File: config.mk
export PLATFORM = asap7
export DESIGN_NAME = sonic_circbuf_reader_flat
export DESIGN_NICKNAME = d
export VERILOG_FILES = /design/src/rtl/sonic_circbuf_pkg.sv /design/src/rtl/sonic_circbuf_if.sv /design/src/rtl/sonic_circbuf_skid.sv /design/src/rtl/sonic_circbuf_reader.sv /design/src/flat_wrapper.sv
export SDC_FILE = /design/constraint.sdc
export NUM_CORES = 1
export LEC_CHECK = 0
export BUFFER_PORTS_ARGS = -buffer_cell BUFx4_ASAP7_75t_R
export CORE_MARGIN = 2.5
export CORE_UTILIZATION = 45
export CORNER = TC
export DETAILED_ROUTE_END_ITERATION = 6
export GPL_ROUTABILITY_DRIVEN = 1
export PLACE_DENSITY = 0.65
export SLEW_MARGIN = 5
export SYNTH_ARGS = -nofsm -noshare
export SYNTH_HDL_FRONTEND = slang
export SYNTH_SLANG_ARGS = --single-unit
export TNS_END_PERCENT = 5
File: constraint.sdc
# times in ps, capacitances in fF
create_clock -name clk_in -period 590 [get_ports clk_in]
set_clock_uncertainty 10 [all_clocks]
set_input_delay 29.5 -clock clk_in [delete_from_list [all_inputs] [get_ports clk_in]]
set_output_delay 29.5 -clock clk_in [all_outputs]
set_load 1 [all_outputs]
File: src/rtl/sonic_circbuf_pkg.sv
`default_nettype none
// ============================================================================
// Module : sonic_circbuf_pkg
// Brief  : Shared ring geometry, pointer type, reader states and wrap helper.
// Rev    : 1.0 - initial release
// ============================================================================
package sonic_circbuf_pkg;

    localparam int DEPTH = 15872;
    localparam int AW    = 14;
    localparam int DW    = 128;

    typedef logic [AW-1:0] ptr_t;

    typedef enum logic [1:0] {
        IDLE  = 2'd0,
        RUN   = 2'd1,
        DRAIN = 2'd2
    } state_t;

    // Ring pointers wrap only when they advance past the last slot.
    function automatic ptr_t ptr_inc(input ptr_t p);
        return (p == ptr_t'(DEPTH - 1)) ? '0 : p + ptr_t'(1);
    endfunction

endpackage
`default_nettype wire

File: src/rtl/sonic_circbuf_if.sv
`default_nettype none
// ============================================================================
// Module : sonic_circbuf_if
// Brief  : RAM read port plus valid/ready output stream of the ring reader.
// Rev    : 1.0 - initial release
// ============================================================================
interface sonic_circbuf_if #(
    parameter int AW = sonic_circbuf_pkg::AW,
    parameter int DW = sonic_circbuf_pkg::DW
) ();
    logic          mem_rd_en;
    logic [AW-1:0] mem_rd_addr;
    logic [DW-1:0] mem_rd_data;
    logic [DW-1:0] out_data;
    logic          out_valid;
    logic          out_ready;

    modport master (
        output mem_rd_en,
        output mem_rd_addr,
        input  mem_rd_data,
        output out_data,
        output out_valid,
        input  out_ready
    );

    modport slave (
        input  mem_rd_en,
        input  mem_rd_addr,
        output mem_rd_data,
        input  out_data,
        input  out_valid,
        output out_ready
    );
endinterface
`default_nettype wire

File: src/rtl/sonic_circbuf_skid.sv
`default_nettype none
// ============================================================================
// Module : sonic_circbuf_skid
// Brief  : Small register FIFO holding returned RAM words until consumed.
// Rev    : 1.0 - initial release
// ============================================================================
module sonic_circbuf_skid #(
    parameter int DW    = 128,
    parameter int SKID  = 4,
    parameter int CNT_W = $clog2(SKID + 1)
) (
    input  wire logic             clk_in,
    input  wire logic             reset_n,
    input  wire logic             clear,
    input  wire logic             push,
    input  wire logic [DW-1:0]    push_data,
    input  wire logic             pop,
    output logic      [DW-1:0]    head_data,
    output logic      [CNT_W-1:0] count
);
    localparam int c_idx_w = (SKID > 1) ? $clog2(SKID) : 1;

    logic [DW-1:0]      r_mem [SKID];
    logic [c_idx_w-1:0] r_wr_idx;
    logic [c_idx_w-1:0] r_rd_idx;
    logic [CNT_W-1:0]   r_count;
    logic               w_do_push;
    logic               w_do_pop;

    function automatic logic [c_idx_w-1:0] idx_inc(input logic [c_idx_w-1:0] idx);
        return (idx == c_idx_w'(SKID - 1)) ? '0 : idx + c_idx_w'(1);
    endfunction

    always_comb begin
        w_do_pop  = pop && (r_count != '0);
        w_do_push = push && ((r_count != CNT_W'(SKID)) || w_do_pop);
    end

    always_ff @(posedge clk_in or negedge reset_n) begin
        if (!reset_n) begin
            for (int i = 0; i < SKID; i++) begin
                r_mem[i] <= '0;
            end
            r_wr_idx <= '0;
            r_rd_idx <= '0;
            r_count  <= '0;
        end else if (clear) begin
            r_wr_idx <= '0;
            r_rd_idx <= '0;
            r_count  <= '0;
        end else begin
            if (w_do_push) begin
                r_mem[r_wr_idx] <= push_data;
                r_wr_idx        <= idx_inc(r_wr_idx);
            end
            if (w_do_pop) begin
                r_rd_idx <= idx_inc(r_rd_idx);
            end
            if (w_do_push && !w_do_pop) begin
                r_count <= r_count + CNT_W'(1);
            end else if (w_do_pop && !w_do_push) begin
                r_count <= r_count - CNT_W'(1);
            end
        end
    end

    assign head_data = r_mem[r_rd_idx];
    assign count     = r_count;

endmodule
`default_nettype wire

File: src/rtl/sonic_circbuf_reader.sv
`default_nettype none
// ============================================================================
// Module : sonic_circbuf_reader
// Brief  : Ring consumer: issues RAM reads behind wr_ptr, streams entries out.
// Rev    : 1.0 - initial release
// ============================================================================
module sonic_circbuf_reader
    import sonic_circbuf_pkg::*;
#(
    parameter int RD_LAT = 2,
    parameter int SKID   = 4
) (
    input  wire logic        clk_in,
    input  wire logic        reset_n,
    input  wire logic        ena,
    input  wire logic        clear,
    input  wire ptr_t        wr_ptr,
    sonic_circbuf_if.master  bus,
    output ptr_t             rd_ptr,
    output ptr_t             occupancy,
    output logic             busy
);
    localparam int          c_cnt_w      = $clog2(SKID + RD_LAT + 1);
    localparam int          c_skid_cnt_w = $clog2(SKID + 1);
    localparam logic [AW:0] c_depth_ext  = (AW + 1)'(DEPTH);

    state_t                  r_state;
    ptr_t                    r_iptr;
    ptr_t                    r_rd_ptr;
    ptr_t                    r_occ;
    logic [RD_LAT-1:0]       r_vpipe;
    logic [RD_LAT-1:0]       w_vpipe_next;
    logic [AW:0]             w_avail;
    logic [c_cnt_w-1:0]      w_inflight;
    logic [c_cnt_w-1:0]      w_used;
    logic [c_skid_cnt_w-1:0] w_skid_cnt;
    logic                    w_credit;
    logic                    w_issue;
    logic                    w_push;
    logic                    w_pop;

    always_comb begin
        if (wr_ptr >= r_iptr) begin
            w_avail = {1'b0, wr_ptr} - {1'b0, r_iptr};
        end else begin
            w_avail = {1'b0, wr_ptr} + c_depth_ext - {1'b0, r_iptr};
        end
    end

    // Buffered plus in-flight words never exceed SKID, so the skid cannot overflow.
    always_comb begin
        w_inflight = '0;
        for (int i = 0; i < RD_LAT; i++) begin
            w_inflight = w_inflight + c_cnt_w'(r_vpipe[i]);
        end
        w_used   = w_inflight + c_cnt_w'(w_skid_cnt);
        w_credit = (w_used < c_cnt_w'(SKID));
        w_issue  = (r_state == RUN) && (w_avail != '0) && w_credit && !clear;
        w_push   = r_vpipe[RD_LAT-1];
        w_pop    = bus.out_valid && bus.out_ready;
    end

    generate
        if (RD_LAT == 1) begin : g_pipe_single
            assign w_vpipe_next = w_issue;
        end else begin : g_pipe_multi
            assign w_vpipe_next = {r_vpipe[RD_LAT-2:0], w_issue};
        end
    endgenerate

    always_ff @(posedge clk_in or negedge reset_n) begin
        if (!reset_n) begin
            r_state  <= IDLE;
            r_iptr   <= '0;
            r_rd_ptr <= '0;
            r_occ    <= '0;
            r_vpipe  <= '0;
        end else begin
            r_occ <= w_avail[AW-1:0];
            if (clear) begin
                r_state  <= IDLE;
                r_iptr   <= '0;
                r_rd_ptr <= '0;
                r_vpipe  <= '0;
            end else begin
                r_vpipe <= w_vpipe_next;
                if (w_issue) begin
                    r_iptr <= ptr_inc(r_iptr);
                end
                if (w_push) begin
                    r_rd_ptr <= ptr_inc(r_rd_ptr);
                end
                case (r_state)
                    IDLE:    if (ena) r_state <= RUN;
                    RUN:     if (!ena) r_state <= DRAIN;
                    DRAIN: begin
                        // Skid contents are left for the consumer; only the RAM pipe must empty.
                        if (ena) begin
                            r_state <= RUN;
                        end else if (w_inflight == '0) begin
                            r_state <= IDLE;
                        end
                    end
                    default: r_state <= IDLE;
                endcase
            end
        end
    end

    sonic_circbuf_skid #(
        .DW    (DW),
        .SKID  (SKID),
        .CNT_W (c_skid_cnt_w)
    ) u_skid (
        .clk_in    (clk_in),
        .reset_n   (reset_n),
        .clear     (clear),
        .push      (w_push),
        .push_data (bus.mem_rd_data),
        .pop       (w_pop),
        .head_data (bus.out_data),
        .count     (w_skid_cnt)
    );

    assign bus.mem_rd_en   = w_issue;
    assign bus.mem_rd_addr = r_iptr;
    assign bus.out_valid   = (w_skid_cnt != '0);
    assign rd_ptr          = r_rd_ptr;
    assign occupancy       = r_occ;
    assign busy            = (r_state != IDLE) || (w_skid_cnt != '0);

endmodule
`default_nettype wire

File: src/flat_wrapper.sv
// flat-port wrapper written by rule: the top's interface ports become plain ports
module sonic_circbuf_reader_flat import sonic_circbuf_pkg::*;
#(
    parameter int RD_LAT = 2,
    parameter int SKID   = 4
)
  (clk_in, reset_n, ena, clear, wr_ptr, rd_ptr, occupancy, busy, bus_mem_rd_en, bus_mem_rd_addr, bus_mem_rd_data, bus_out_data, bus_out_valid, bus_out_ready);
  sonic_circbuf_if bus_i ();
  input  wire logic clk_in;
  input  wire logic reset_n;
  input  wire logic ena;
  input  wire logic clear;
  input  wire ptr_t wr_ptr;
  output ptr_t rd_ptr;
  output ptr_t occupancy;
  output logic busy;
  output wire logic [$bits(bus_i.mem_rd_en)-1:0] bus_mem_rd_en;
  output wire logic [$bits(bus_i.mem_rd_addr)-1:0] bus_mem_rd_addr;
  input wire logic [$bits(bus_i.mem_rd_data)-1:0] bus_mem_rd_data;
  output wire logic [$bits(bus_i.out_data)-1:0] bus_out_data;
  output wire logic [$bits(bus_i.out_valid)-1:0] bus_out_valid;
  input wire logic [$bits(bus_i.out_ready)-1:0] bus_out_ready;
  assign bus_mem_rd_en = bus_i.mem_rd_en;
  assign bus_mem_rd_addr = bus_i.mem_rd_addr;
  assign bus_i.mem_rd_data = bus_mem_rd_data;
  assign bus_out_data = bus_i.out_data;
  assign bus_out_valid = bus_i.out_valid;
  assign bus_i.out_ready = bus_out_ready;
  sonic_circbuf_reader #(.RD_LAT(RD_LAT), .SKID(SKID)) u_core (.clk_in(clk_in), .reset_n(reset_n), .ena(ena), .clear(clear), .wr_ptr(wr_ptr), .bus(bus_i), .rd_ptr(rd_ptr), .occupancy(occupancy), .busy(busy));
endmodule
==> flow_metrics.env, run 1 <==
export IMPL_status="completed"
export IMPL_nNetsFinal=4555
export IMPL_gp_congestion=0.5506
export IMPL_synth_seq_area_share_pct=49.89
export IMPL_crit_buf_inv=1
export IMPL_setup_viol=0
export IMPL_final_max_slew_viol_count=0
export IMPL_post_route_period_util_pct=96.27
export IMPL_register_area_sq_um=214.2
export IMPL_diodes=0
export IMPL_place_area_sq_um=485.3
export IMPL_fin_cells=4710
export IMPL_start_kind="register"
export IMPL_cts_buffers=34
export IMPL_multi_input_area_sq_um=184.2
export IMPL_synth_avg_cell_area_sq_um=0.1392
export IMPL_synthArstFlopShare_pct=100.0
export IMPL_clockBufferDepth=3
export IMPL_crit_path_cell_trace="OA211x2 > OR3x1 > AO221x2 > AO21x2 > AOI21x1 > AO22x2 > AND5x2 > AOI211x1 > BUFx4"
export IMPL_hold_class="in2reg"
export IMPL_syn_area_sq_um=429.3
export IMPL_antenna_left=0
export IMPL_io_pins=320
export IMPL_ys_warnings_count=1
export IMPL_std_cell_rows=113
export IMPL_grt_pass1_wl_mm=15.52
export IMPL_grt_max_degree=131
export IMPL_critPathArrivalTime_ps=529
export IMPL_routed_via_count=31707
export IMPL_track_usage_pct=9.139
export IMPL_max_freq_mhz=1761
export IMPL_finalPower_w=0.002800
export IMPL_post_dp_hpwl_mm=6.245
export IMPL_cellPowerDensity_nw_per_um2=5173
export IMPL_worstMarginPinSlew_ps=235.3
export IMPL_die_w_microns=35.89
export IMPL_cts_root_buf="BUFx8"
export IMPL_drtIter0Drc=895
export IMPL_core_sq_um=940.7
export IMPL_syn2layout_area_growth_pct=26.08
export IMPL_finalHoldViolCount=0
export IMPL_viasPerCell=6.732
export IMPL_wl_per_cell_microns=2.128
export IMPL_io_buffers=319
export IMPL_overflow=0
export IMPL_postLayoutCellArea_sq_um=541.2
export IMPL_critPathCaptureType="output pin"
export IMPL_p_leak_nw=439.8
export IMPL_postSynthCellCount=3083
export IMPL_cpPeakStageDelay_ps=79
export IMPL_clkTransAtPathRegs_ps=19
export IMPL_critPathKind="reg2out"
export IMPL_clock_sinks=565
export IMPL_drive_gt1_share_pct=31.29
export IMPL_slew_headroom_pct=26.46
export IMPL_cp_max_fo=8
export IMPL_cp_required_ps=551
export IMPL_clk_latency_ps=93
export IMPL_ys_ff_latch=565
export IMPL_vdd_drop_max_mv=2.229
export IMPL_cp_top_family="compound AO/OA/AOI/OAI gates"
export IMPL_grt_pass1_vias=28961
export IMPL_drc=0
export IMPL_die_y_microns=35.89
export IMPL_dp_cells=4081
export IMPL_wl_mm=10.02
export IMPL_synthFlopType="DFFASRHQNx1"
export IMPL_n_fill_cell=5098
export IMPL_start_util_pct=45.63
export IMPL_cts_tree="done"
export IMPL_ys_types=43
export IMPL_dr_pass1_iters=4
export IMPL_period_minus_slack_ps=568.0
export IMPL_fin_hold_ws_ps=7.918
export IMPL_drv_cap=0
export IMPL_htree_levels=2
export IMPL_die_area_sq_um=1288
export IMPL_crit_path_top_delay_cell="DFFASRHQNx1"
registers in the layout, indices dropped and copies added (netlist names):
signal / count
u_core.u_skid.count: 3
u_core.rd_ptr: 14
u_core.bus.mem_rd_addr: 14
u_core.u_skid.r_mem: 512
u_core.occupancy: 14
u_core.u_skid.r_wr_idx: 2
u_core.u_skid.r_rd_idx: 2
u_core.r_vpipe: 2
u_core.r_state: 2
area by class of cell:
type	count	share of cell area [%]
flip-flops and latches	565	39.57
inverters	323	2.616
clock buffers	53	2.508
repair buffers	942	15.06
tie cells	565	4.566
multi-input cells	1972	34.04
well taps	283	1.525
clock inverters	7	0.1078
report_power, final:
group	switching [W]	internal, W
Clock	0.000404	0.000483
Combinational	0.000318	0.000446
Sequential	0.0000543	0.00109
Total	0.000777	0.00202
cell families after synthesis:
family	share of synthesized area [%]
compound gates	21.93
xor+xnor	1.573
fa+ha+maj	0.3295
buf+inv	7.187
flops	49.89
other cells	0.01019
simple gates	19.08
synth_stat cells (2+ instances only):
master / instances / area, sq um
AND2x2: 155 / 13.56
AND3x1: 27 / 2.362
AND4x1: 8 / 0.8165
AND4x2: 2 / 0.2333
AO21x1: 787 / 68.85
AO21x2: 3 / 0.3062
AO221x1: 3 / 0.4374
AO22x1: 4 / 0.5249
AO22x2: 2 / 0.2916
AOI211x1: 5 / 0.8748
AOI21x1: 9 / 1.050
BUFx2: 213 / 15.53
BUFx4f: 2 / 0.2333
BUFx6f: 6 / 0.8748
DFFASRHQNx1: 565 / 214.2
FAx1: 5 / 1.021
INVx1: 323 / 14.13
MAJx2: 3 / 0.3937
NAND2x1: 138 / 12.07
NAND3x1: 2 / 0.3208
NOR2x1: 536 / 46.89
NOR3x1: 2 / 0.3208
OA211x2: 144 / 16.80
OA21x2: 12 / 1.225
OA22x2: 2 / 0.2916
OA31x2: 2 / 0.4374
OAI21x1: 19 / 2.216
OR2x2: 9 / 0.7873
OR3x1: 30 / 2.624
OR4x1: 8 / 0.8165
OR5x1: 6 / 0.6998
XNOR2x2: 18 / 2.887
XOR2x2: 23 / 3.689
path summary, 6_finish.rpt:
path	startpoint	end	slack, ps	cells after the start
max in group asynchronous	reset_n	u_core.u_skid.r_mem[470]	471	5
worst max-delay path	u_core.bus.mem_rd_addr[1]	bus_mem_rd_en	22	9
worst min-delay path	bus_mem_rd_data[53]	u_core.u_skid.r_mem[309]	8	5
min in group asynchronous	reset_n	u_core.u_skid.r_mem[163]	10	5
worst max register to register	u_core.bus.mem_rd_addr[1]	u_core.bus.mem_rd_addr[8]	66	12
worst min register to register	u_core.rd_ptr[13]	u_core.rd_ptr[13]	48	1
per-layer routing:
layer  wire length, microns  global-route usage, %
M2                     3787                  21.99
M3                     4792                  18.23
M4                     1148                  2.850
M5                      293                  1.626
M6                        0                      0
M7                        0                      0
worst register-to-register path, stage delays in order (launching register included):
cell	delay, ps
DFFASRHQNx1	79
OA211x2	53
OR3x1	39
AO221x2	53
AO21x2	47
OR4x1	39
OA22x2	29
AND5x2	25
AO21x1	22
BUFx3	33
OR3x1	45
AOI21x1	12
BUFx2	20
cell usage in the layout (no fill, tap or decap), types with 19 or more instances in the layout:
cell type    synthesis  routed
BUFx3                1      44
XOR2x2              23      23
AO21x1             787     786
TIEHIx1              1     565
NOR2x1             536     536
BUFx2              213     559
BUFx16f              0      32
DFFASRHQNx1        565     565
OR3x1               30      30
OA211x2            144     144
OAI21x1             19      19
AND2x2             155     155
BUFx4                0     318
INVx1              323     322
NAND2x1            138     138
AND3x1              27      27
through the flow:
step	utilization [%]	worst slack (ps)	setup TNS, ps
6_report	57.53	21.99	0
5_1_grt	57.53	-2.072	-2.072
4_1_cts	57.45	0.2561	0
3_5_place_dp	51.58	5.329	0
3_3_place_gp	51.58	6.801	0
2_1_floorplan	-	72.80	0
repair_timing:
| action | 4_1_cts | 5_1_grt |
|---|---|---|
| setup endpoints to repair | 1 | 1 |
| setup buffers | 5 | 9 |
| hold buffers | 555 | 0 |
| endpoints found under the hold margin | 619 | 0 |
| pin swaps | 2 | 3 |
No activity file was read; power rests on OpenSTA's default activity.
==> run 2: changes to the inputs <==
CORE_UTILIZATION = 60   (was 45)
GPL_ROUTABILITY_DRIVEN = unset   (was 1)
PLACE_DENSITY = 0.82   (was 0.65)
clock period = 550 ps   (was 590 ps; I/O delays follow)
==> run 2 against run 1 <==
  * The run now ends with negative setup slack unresolved
  * Largest power group unchanged
  * Largest cell class unchanged
  * Power increased by 5.8%
  * Core utilization increased by 21 points
  * Routed wire length increased by 3.6%
  * Non-clock buffer count increased by 150
  * Worst setup slack got worse by 30 ps
  * Global-route usage increased by 2.8 points
  * Clock power decreased by 1%
  * First-iteration DRC count decreased by 2.0%
  * Cell count increased by 2.3%
  * Critical endpoint unchanged
  * Sequential power increased by 7%
  * Sequential share of layout area decreased by 0.70 points
==> flow_metrics.env, run 2 (synthesis gave the netlist of run 1 again) <==
export IMPL_final_common_cell="AO21x1"
export IMPL_worstMarginPinSlew_ps=279.4
export IMPL_setup_tns_final_ps=-12.57
export IMPL_post_dp_hpwl_mm=5.953
export IMPL_m3WireLength_mm=5.343
export IMPL_viasPerCell=6.924
export IMPL_critPathKind="reg2out"
export IMPL_setup_ws_ps=-7.549
export IMPL_grt_pass1_vias=30872
export IMPL_grt_max_degree=170
export IMPL_grt_pass1_wl_mm=16.16
export IMPL_htree_levels=1
export IMPL_dr_pass1_iters=4
export IMPL_core_sq_um=705.8
export IMPL_postLayoutCellArea_sq_um=550.9
export IMPL_largest_reg_flops=512
export IMPL_cp_required_ps=513
export IMPL_wl_per_cell_microns=2.154
export IMPL_post_route_period_util_pct=101.4
export IMPL_slew_headroom_pct=12.70
export IMPL_cp_max_fo=7
export IMPL_r2r_start="u_core.u_skid.count[1]"
export IMPL_io_buffers=319
export IMPL_wl_mm=10.38
export IMPL_cts_buffers=30
export IMPL_gp_congestion=0.5650
export IMPL_critPathArrivalTime_ps=520
export IMPL_r2r_slack_ps=-5
export IMPL_nNetsFinal=4701
export IMPL_cts_tree="done"
export IMPL_place_area_sq_um=483.2
export IMPL_vdd_drop_max_mv=3.866
export IMPL_regMostFlops="u_core.u_skid.r_mem"
export IMPL_drive_gt1_share_pct=33.55
export IMPL_critPathLaunch="u_core.bus.mem_rd_addr[1]"
export IMPL_r2r_worst_path_cells=9
export IMPL_routed_via_count=33362
export IMPL_period_minus_slack_ps=557.5
export IMPL_die_area_sq_um=1008
export IMPL_p_leak_nw=451.5
export IMPL_final_max_slew_viol_count=0
export IMPL_critPathCapture="bus_mem_rd_en"
export IMPL_start_kind="register"
export IMPL_drtIter0Drc=877
export IMPL_critPathCaptureType="output pin"
export IMPL_status="finished with violations"
export IMPL_rsz0062_at_grt="yes"
export IMPL_start_util_pct=60.82
export IMPL_std_cell_rows=98
export IMPL_io_pins=320
export IMPL_dp_cells=4039
export IMPL_clock_sinks=565
export IMPL_n_fill_cell=3031
export IMPL_r2r_end="u_core.u_skid.r_mem[312]"
export IMPL_drc=0
export IMPL_dr_wl_m4_mm=1.562
export IMPL_finalPower_w=0.002961
export IMPL_syn2layout_area_growth_pct=28.34
export IMPL_hold_class="in2async"
export IMPL_die_w_microns=31.75
export IMPL_clkTransAtPathRegs_ps=19
export IMPL_violations="negative setup slack"
export IMPL_clockBufferDepth=3
export IMPL_diodes=0
export IMPL_track_usage_pct=11.96
export IMPL_cts_root_buf="BUFx8"
export IMPL_finalHoldViolCount=0
export IMPL_die_y_microns=31.75
export IMPL_m2_length_mm=3.165
export IMPL_final_cell_mix="786 x AO21x1, 685 x BUFx2, 565 x DFFASRHQNx1, 565 x TIEHIx1, 535 x NOR2x1"
export IMPL_clk_latency_ps=106
export IMPL_max_freq_mhz=1794
export IMPL_cellPowerDensity_nw_per_um2=5375
export IMPL_drv_cap=0
export IMPL_antenna_left=0
export IMPL_overflow=0
export IMPL_setup_viol=2
export IMPL_final_util_pct=78.05
export IMPL_fin_cells=4818
## run 2: cell types whose count changed in the layout (fill, tap and decap cells not counted), moves of 2 or more
cell and delta:
BUFx2 +126, BUFx3 +20, BUFx16f -4, BUFx24 +2, INVx1 -2, INVx2 +2
INVx5 +2
## run 2: how the worst min path moves through the flow
stage | from | end | slack, ps | cells past startpoint
finish | reset_n | u_core.u_skid.r_mem[123] | 4 | 6
global route | wr_ptr[11] | u_core.occupancy[11] | 3 | 5
CTS | bus_mem_rd_data[80] | u_core.u_skid.r_mem[336] | 0.06 | 5
detailed placement | reset_n | u_core.u_skid.r_mem[123] | 34 | 1
global placement | reset_n | u_core.u_skid.r_mem[123] | 35 | 1
floorplan | reset_n | u_core.bus.mem_rd_addr[0] | -4 | 0
## run 2: area by class of cell
class	instances	area (sq um)	area share, %
inverters	323	14.19	2.575
clock buffers	44	11.69	2.122
flip-flops and latches	565	214.2	38.88
well taps	246	7.173	1.302
tie cells	565	24.71	4.486
multi-input cells	1972	184.4	33.47
repair buffers	1092	93.43	16.96
clock inverters	11	1.152	0.2091
## run 2: layer usage
layer	GRT usage, %	vias up	part of all wire, %
M4	3.779	263	15
M3	25.65	2729	51
M6	0	0	0
M2	26.81	17990	30
M1	-	12376	-
M7	0	-	0
M5	2.087	4	3.0
## run 2: power by group
part	leakage (nW)	internal (W)	switching [W]	total, W
combinational	325	0.000497	0.000357	0.000854
clock	19.2	0.000454	0.000422	0.000876
sequential	108	0.00117	0.0000599	0.00123
## run 2: what timing repair did
action                     4_1_cts  5_1_grt
setup buffers                   25       12
hold endpoints to repair       677       13
pin swaps                       14       11
hold buffers                   682        2
gates cloned                     0        0
setup endpoints to repair        1        3
## run 2: critical path, stage by stage, from the launching register on
cell         delay [ps]
DFFASRHQNx1          77
BUFx3                30
OA222x2              30
OR3x1                34
AO221x1              37
BUFx3                28
AOI211x1             18
XOR2x2               24
AO221x2              32
AND4x2               36
AOI211x1             33
BUFx4f               30
## run 2: through the flow
step / setup WS [ps] / hold WS [ps]
after floorplan: 32.80 / -3.663
after global placement: 44.61 / 35.17
after detailed placement: 36.71 / 34.46
after CTS: -9.273 / 0.06378
after global routing: -19.64 / 2.503
final: -7.549 / 3.595
==> run 3: changes to the inputs <==
CELL_PAD_IN_SITES_DETAIL_PLACEMENT = 0   (was unset)
CELL_PAD_IN_SITES_GLOBAL_PLACEMENT = 2   (was unset)
CORE_UTILIZATION = 41   (was 60)
PLACE_DENSITY = unset   (was 0.82)
PLACE_DENSITY_LB_ADDON = 0.1   (was unset)
==> run 3 against run 2 <==
  * The flow still finishes with violations (negative setup slack)
  * Sequential share of layout area rose by 0.21 points
  * Flip-flop and latch count stayed put
  * Final area down 0.53%
  * Routed wire length rose by 4.8%
  * Critical path depth did not move
  * Core utilization shrank 25 points
  * Hold slack better by 4.8 ps
  * Clock power increased by 6.7%
  * Combinational power down 1%
  * Register-to-register slack improved by 34 ps
  * Non-clock buffer count down 52
  * Cell count increased by 0.10%
  * Largest cell class unchanged
==> flow_metrics.env, run 3 (synthesis gave the netlist of run 1 again) <==
export IMPL_htree_levels=2
export IMPL_clk_latency_ps=97
export IMPL_routed_top_layer="M6"
export IMPL_nNetsFinal=4654
export IMPL_start_util_pct=41.37
export IMPL_die_area_sq_um=1396
export IMPL_clockBufferDepth=3
export IMPL_wl_mm=10.88
export IMPL_postLayoutCellArea_sq_um=548.0
export IMPL_critPathCaptureType="output pin"
export IMPL_routed_via_count=32617
export IMPL_n_fill_cell=5642
export IMPL_p_sw_w=0.0008527
export IMPL_start_kind="register"
export IMPL_setup_ws_ps=-0.8227
export IMPL_vdd_drop_max_mv=3.946
export IMPL_std_cell_rows=119
export IMPL_core_sq_um=1038
export IMPL_diodes=0
export IMPL_period_minus_slack_ps=550.8
export IMPL_syn2layout_area_growth_pct=27.66
export IMPL_place_area_sq_um=484.6
export IMPL_worstMarginPinSlew_ps=273.7
export IMPL_hold_class="in2reg"
export IMPL_critPathKind="reg2out"
export IMPL_critPathArrivalTime_ps=513
export IMPL_p_sw_share_pct=28.31
export IMPL_die_y_microns=37.36
export IMPL_largest_reg_flops=512
export IMPL_post_dp_hpwl_mm=6.647
export IMPL_dpl_worst_slack_ps=20.66
export IMPL_fin_hold_ws_ps=8.393
export IMPL_max_freq_mhz=1815
export IMPL_finalPower_w=0.003012
export IMPL_cp_required_ps=513
export IMPL_wl_per_cell_microns=2.255
export IMPL_die_w_microns=37.36
export IMPL_final_max_slew_viol_count=0
export IMPL_clock_power_share_pct=31.1
export IMPL_m2_length_mm=4.233
export IMPL_final_cell_mix="786 x AO21x1, 645 x BUFx2, 565 x DFFASRHQNx1, 565 x TIEHIx1, 536 x NOR2x1"
export IMPL_clkTransAtPathRegs_ps=18
export IMPL_cellPowerDensity_nw_per_um2=5496
export IMPL_dr_pass1_iters=4
export IMPL_seqPwrFrac_pct=40.9
export IMPL_m3WireLength_mm=5.409
export IMPL_status="finished with violations"
export IMPL_clock_sinks=565
export IMPL_cts_buffers=35
export IMPL_drtIter0Drc=740
export IMPL_viasPerCell=6.763
export IMPL_cp_max_fo=5
export IMPL_cts_root_buf="BUFx8"
export IMPL_overflow=0
export IMPL_cts_tree="done"
export IMPL_cpPeakStageDelay_ps=72
export IMPL_drc=0
export IMPL_gp_congestion=0.5454
export IMPL_finalHoldViolCount=0
export IMPL_crit_path_top_delay_cell="DFFASRHQNx1"
export IMPL_violations="negative setup slack"
export IMPL_combinationalPowerShare_pct=28.0
export IMPL_grt_pass1_wl_mm=16.66
export IMPL_grt_max_degree=138
export IMPL_regMostFlops="u_core.u_skid.r_mem"
export IMPL_drv_cap=0
export IMPL_grt_pass1_vias=30450
export IMPL_post_route_period_util_pct=100.1
export IMPL_rsz0062_at_grt="yes"
export IMPL_p_int_w=0.002159
export IMPL_crit_path_cell_trace="NOR2x1 > FAx1 > AO21x1 > AOI211x1 > OA31x2 > OR5x1 > NAND2x1 > AO221x2 > AND4x2 > AOI211x1 > BUFx4f"
export IMPL_r2r_slack_ps=29
export IMPL_antenna_left=0
export IMPL_setup_tns_final_ps=-0.8227
export IMPL_dr_wl_m4_microns=915
export IMPL_cpMostUsedCell="AOI211x1"
export IMPL_io_pins=320
export IMPL_drive_gt1_share_pct=32.80
export IMPL_p_leak_nw=444.0
export IMPL_track_usage_pct=9.114
export IMPL_final_common_cell="AO21x1"
export IMPL_setup_viol=1
export IMPL_io_buffers=319
export IMPL_slew_headroom_pct=14.47
[run 3: cell types whose count changed in the layout (fill, tap and decap cells not counted), moves of 4 or more]
cell	previous run	this run
BUFx2	685	645
BUFx16f	28	32
BUFx24	4	0
BUFx3	64	56
[run 3: power groups by stage]
stage                     Combinational (W)  Clock, W  Sequential, W
after floorplan                    0.000485         0        0.00125
after global placement             0.000744         0        0.00126
after detailed placement           0.000749         0        0.00126
after CTS                          0.000850  0.000954        0.00123
after global routing               0.000894  0.000990        0.00124
final                              0.000844  0.000935        0.00123
[run 3: final timing paths]
check | cells past startpoint | endpoint | start
max reg2reg | 13 | u_core.bus.mem_rd_addr[7] | u_core.bus.mem_rd_addr[0]
max | 11 | bus_mem_rd_en | u_core.bus.mem_rd_addr[0]
min reg2reg | 1 | u_core.rd_ptr[13] | u_core.rd_ptr[13]
max in group asynchronous | 6 | u_core.u_skid.r_mem[357] | reset_n
min in group asynchronous | 6 | u_core.u_skid.r_mem[392] | reset_n
min | 5 | u_core.u_skid.r_mem[451] | bus_mem_rd_data[67]
[run 3: final cells by class]
type,count,area (sq um),area share (%)
Sequential cell,565,214.2,39.08
Multi-Input combinational cell,1972,184.2,33.62
Timing Repair Buffer,1040,88.27,16.11
Tie cell,565,24.71,4.510
Inverter,323,14.17,2.586
Clock buffer,48,12.74,2.325
Tap cell,298,8.690,1.586
Clock inverter,12,1.006,0.1836
[run 3: routing by layer]
layer  global-route usage [%]  vias to the layer above
M6                          0                        0
M2                      21.28                    18529
M7                          0                        -
M1                          -                    12283
M4                      2.233                      243
M3                      19.05                     1560
M5                      1.776                        2
[run 3: repair_timing]
action	CTS	global route
pin swaps	11	11
hold buffers	636	6
setup endpoints to repair	1	1
setup buffers	15	14
endpoints found under the hold margin	635	13
[run 3: critical path, delay by kind of cell (launching register included)]
kind	cells	cell delay (ps)
compound gates	5	157
fa+ha+maj	1	33
buf+inv	1	29
flops	1	72
simple gates	4	123
[run 3: metrics by stage]
step / instances / utilization, %
after global routing: 4823 / 52.82
after CTS: 4803 / 52.64
final: 4823 / 52.82
after global placement: 4092 / 46.71
after detailed placement: 4092 / 46.71
after floorplan: 3647 / -
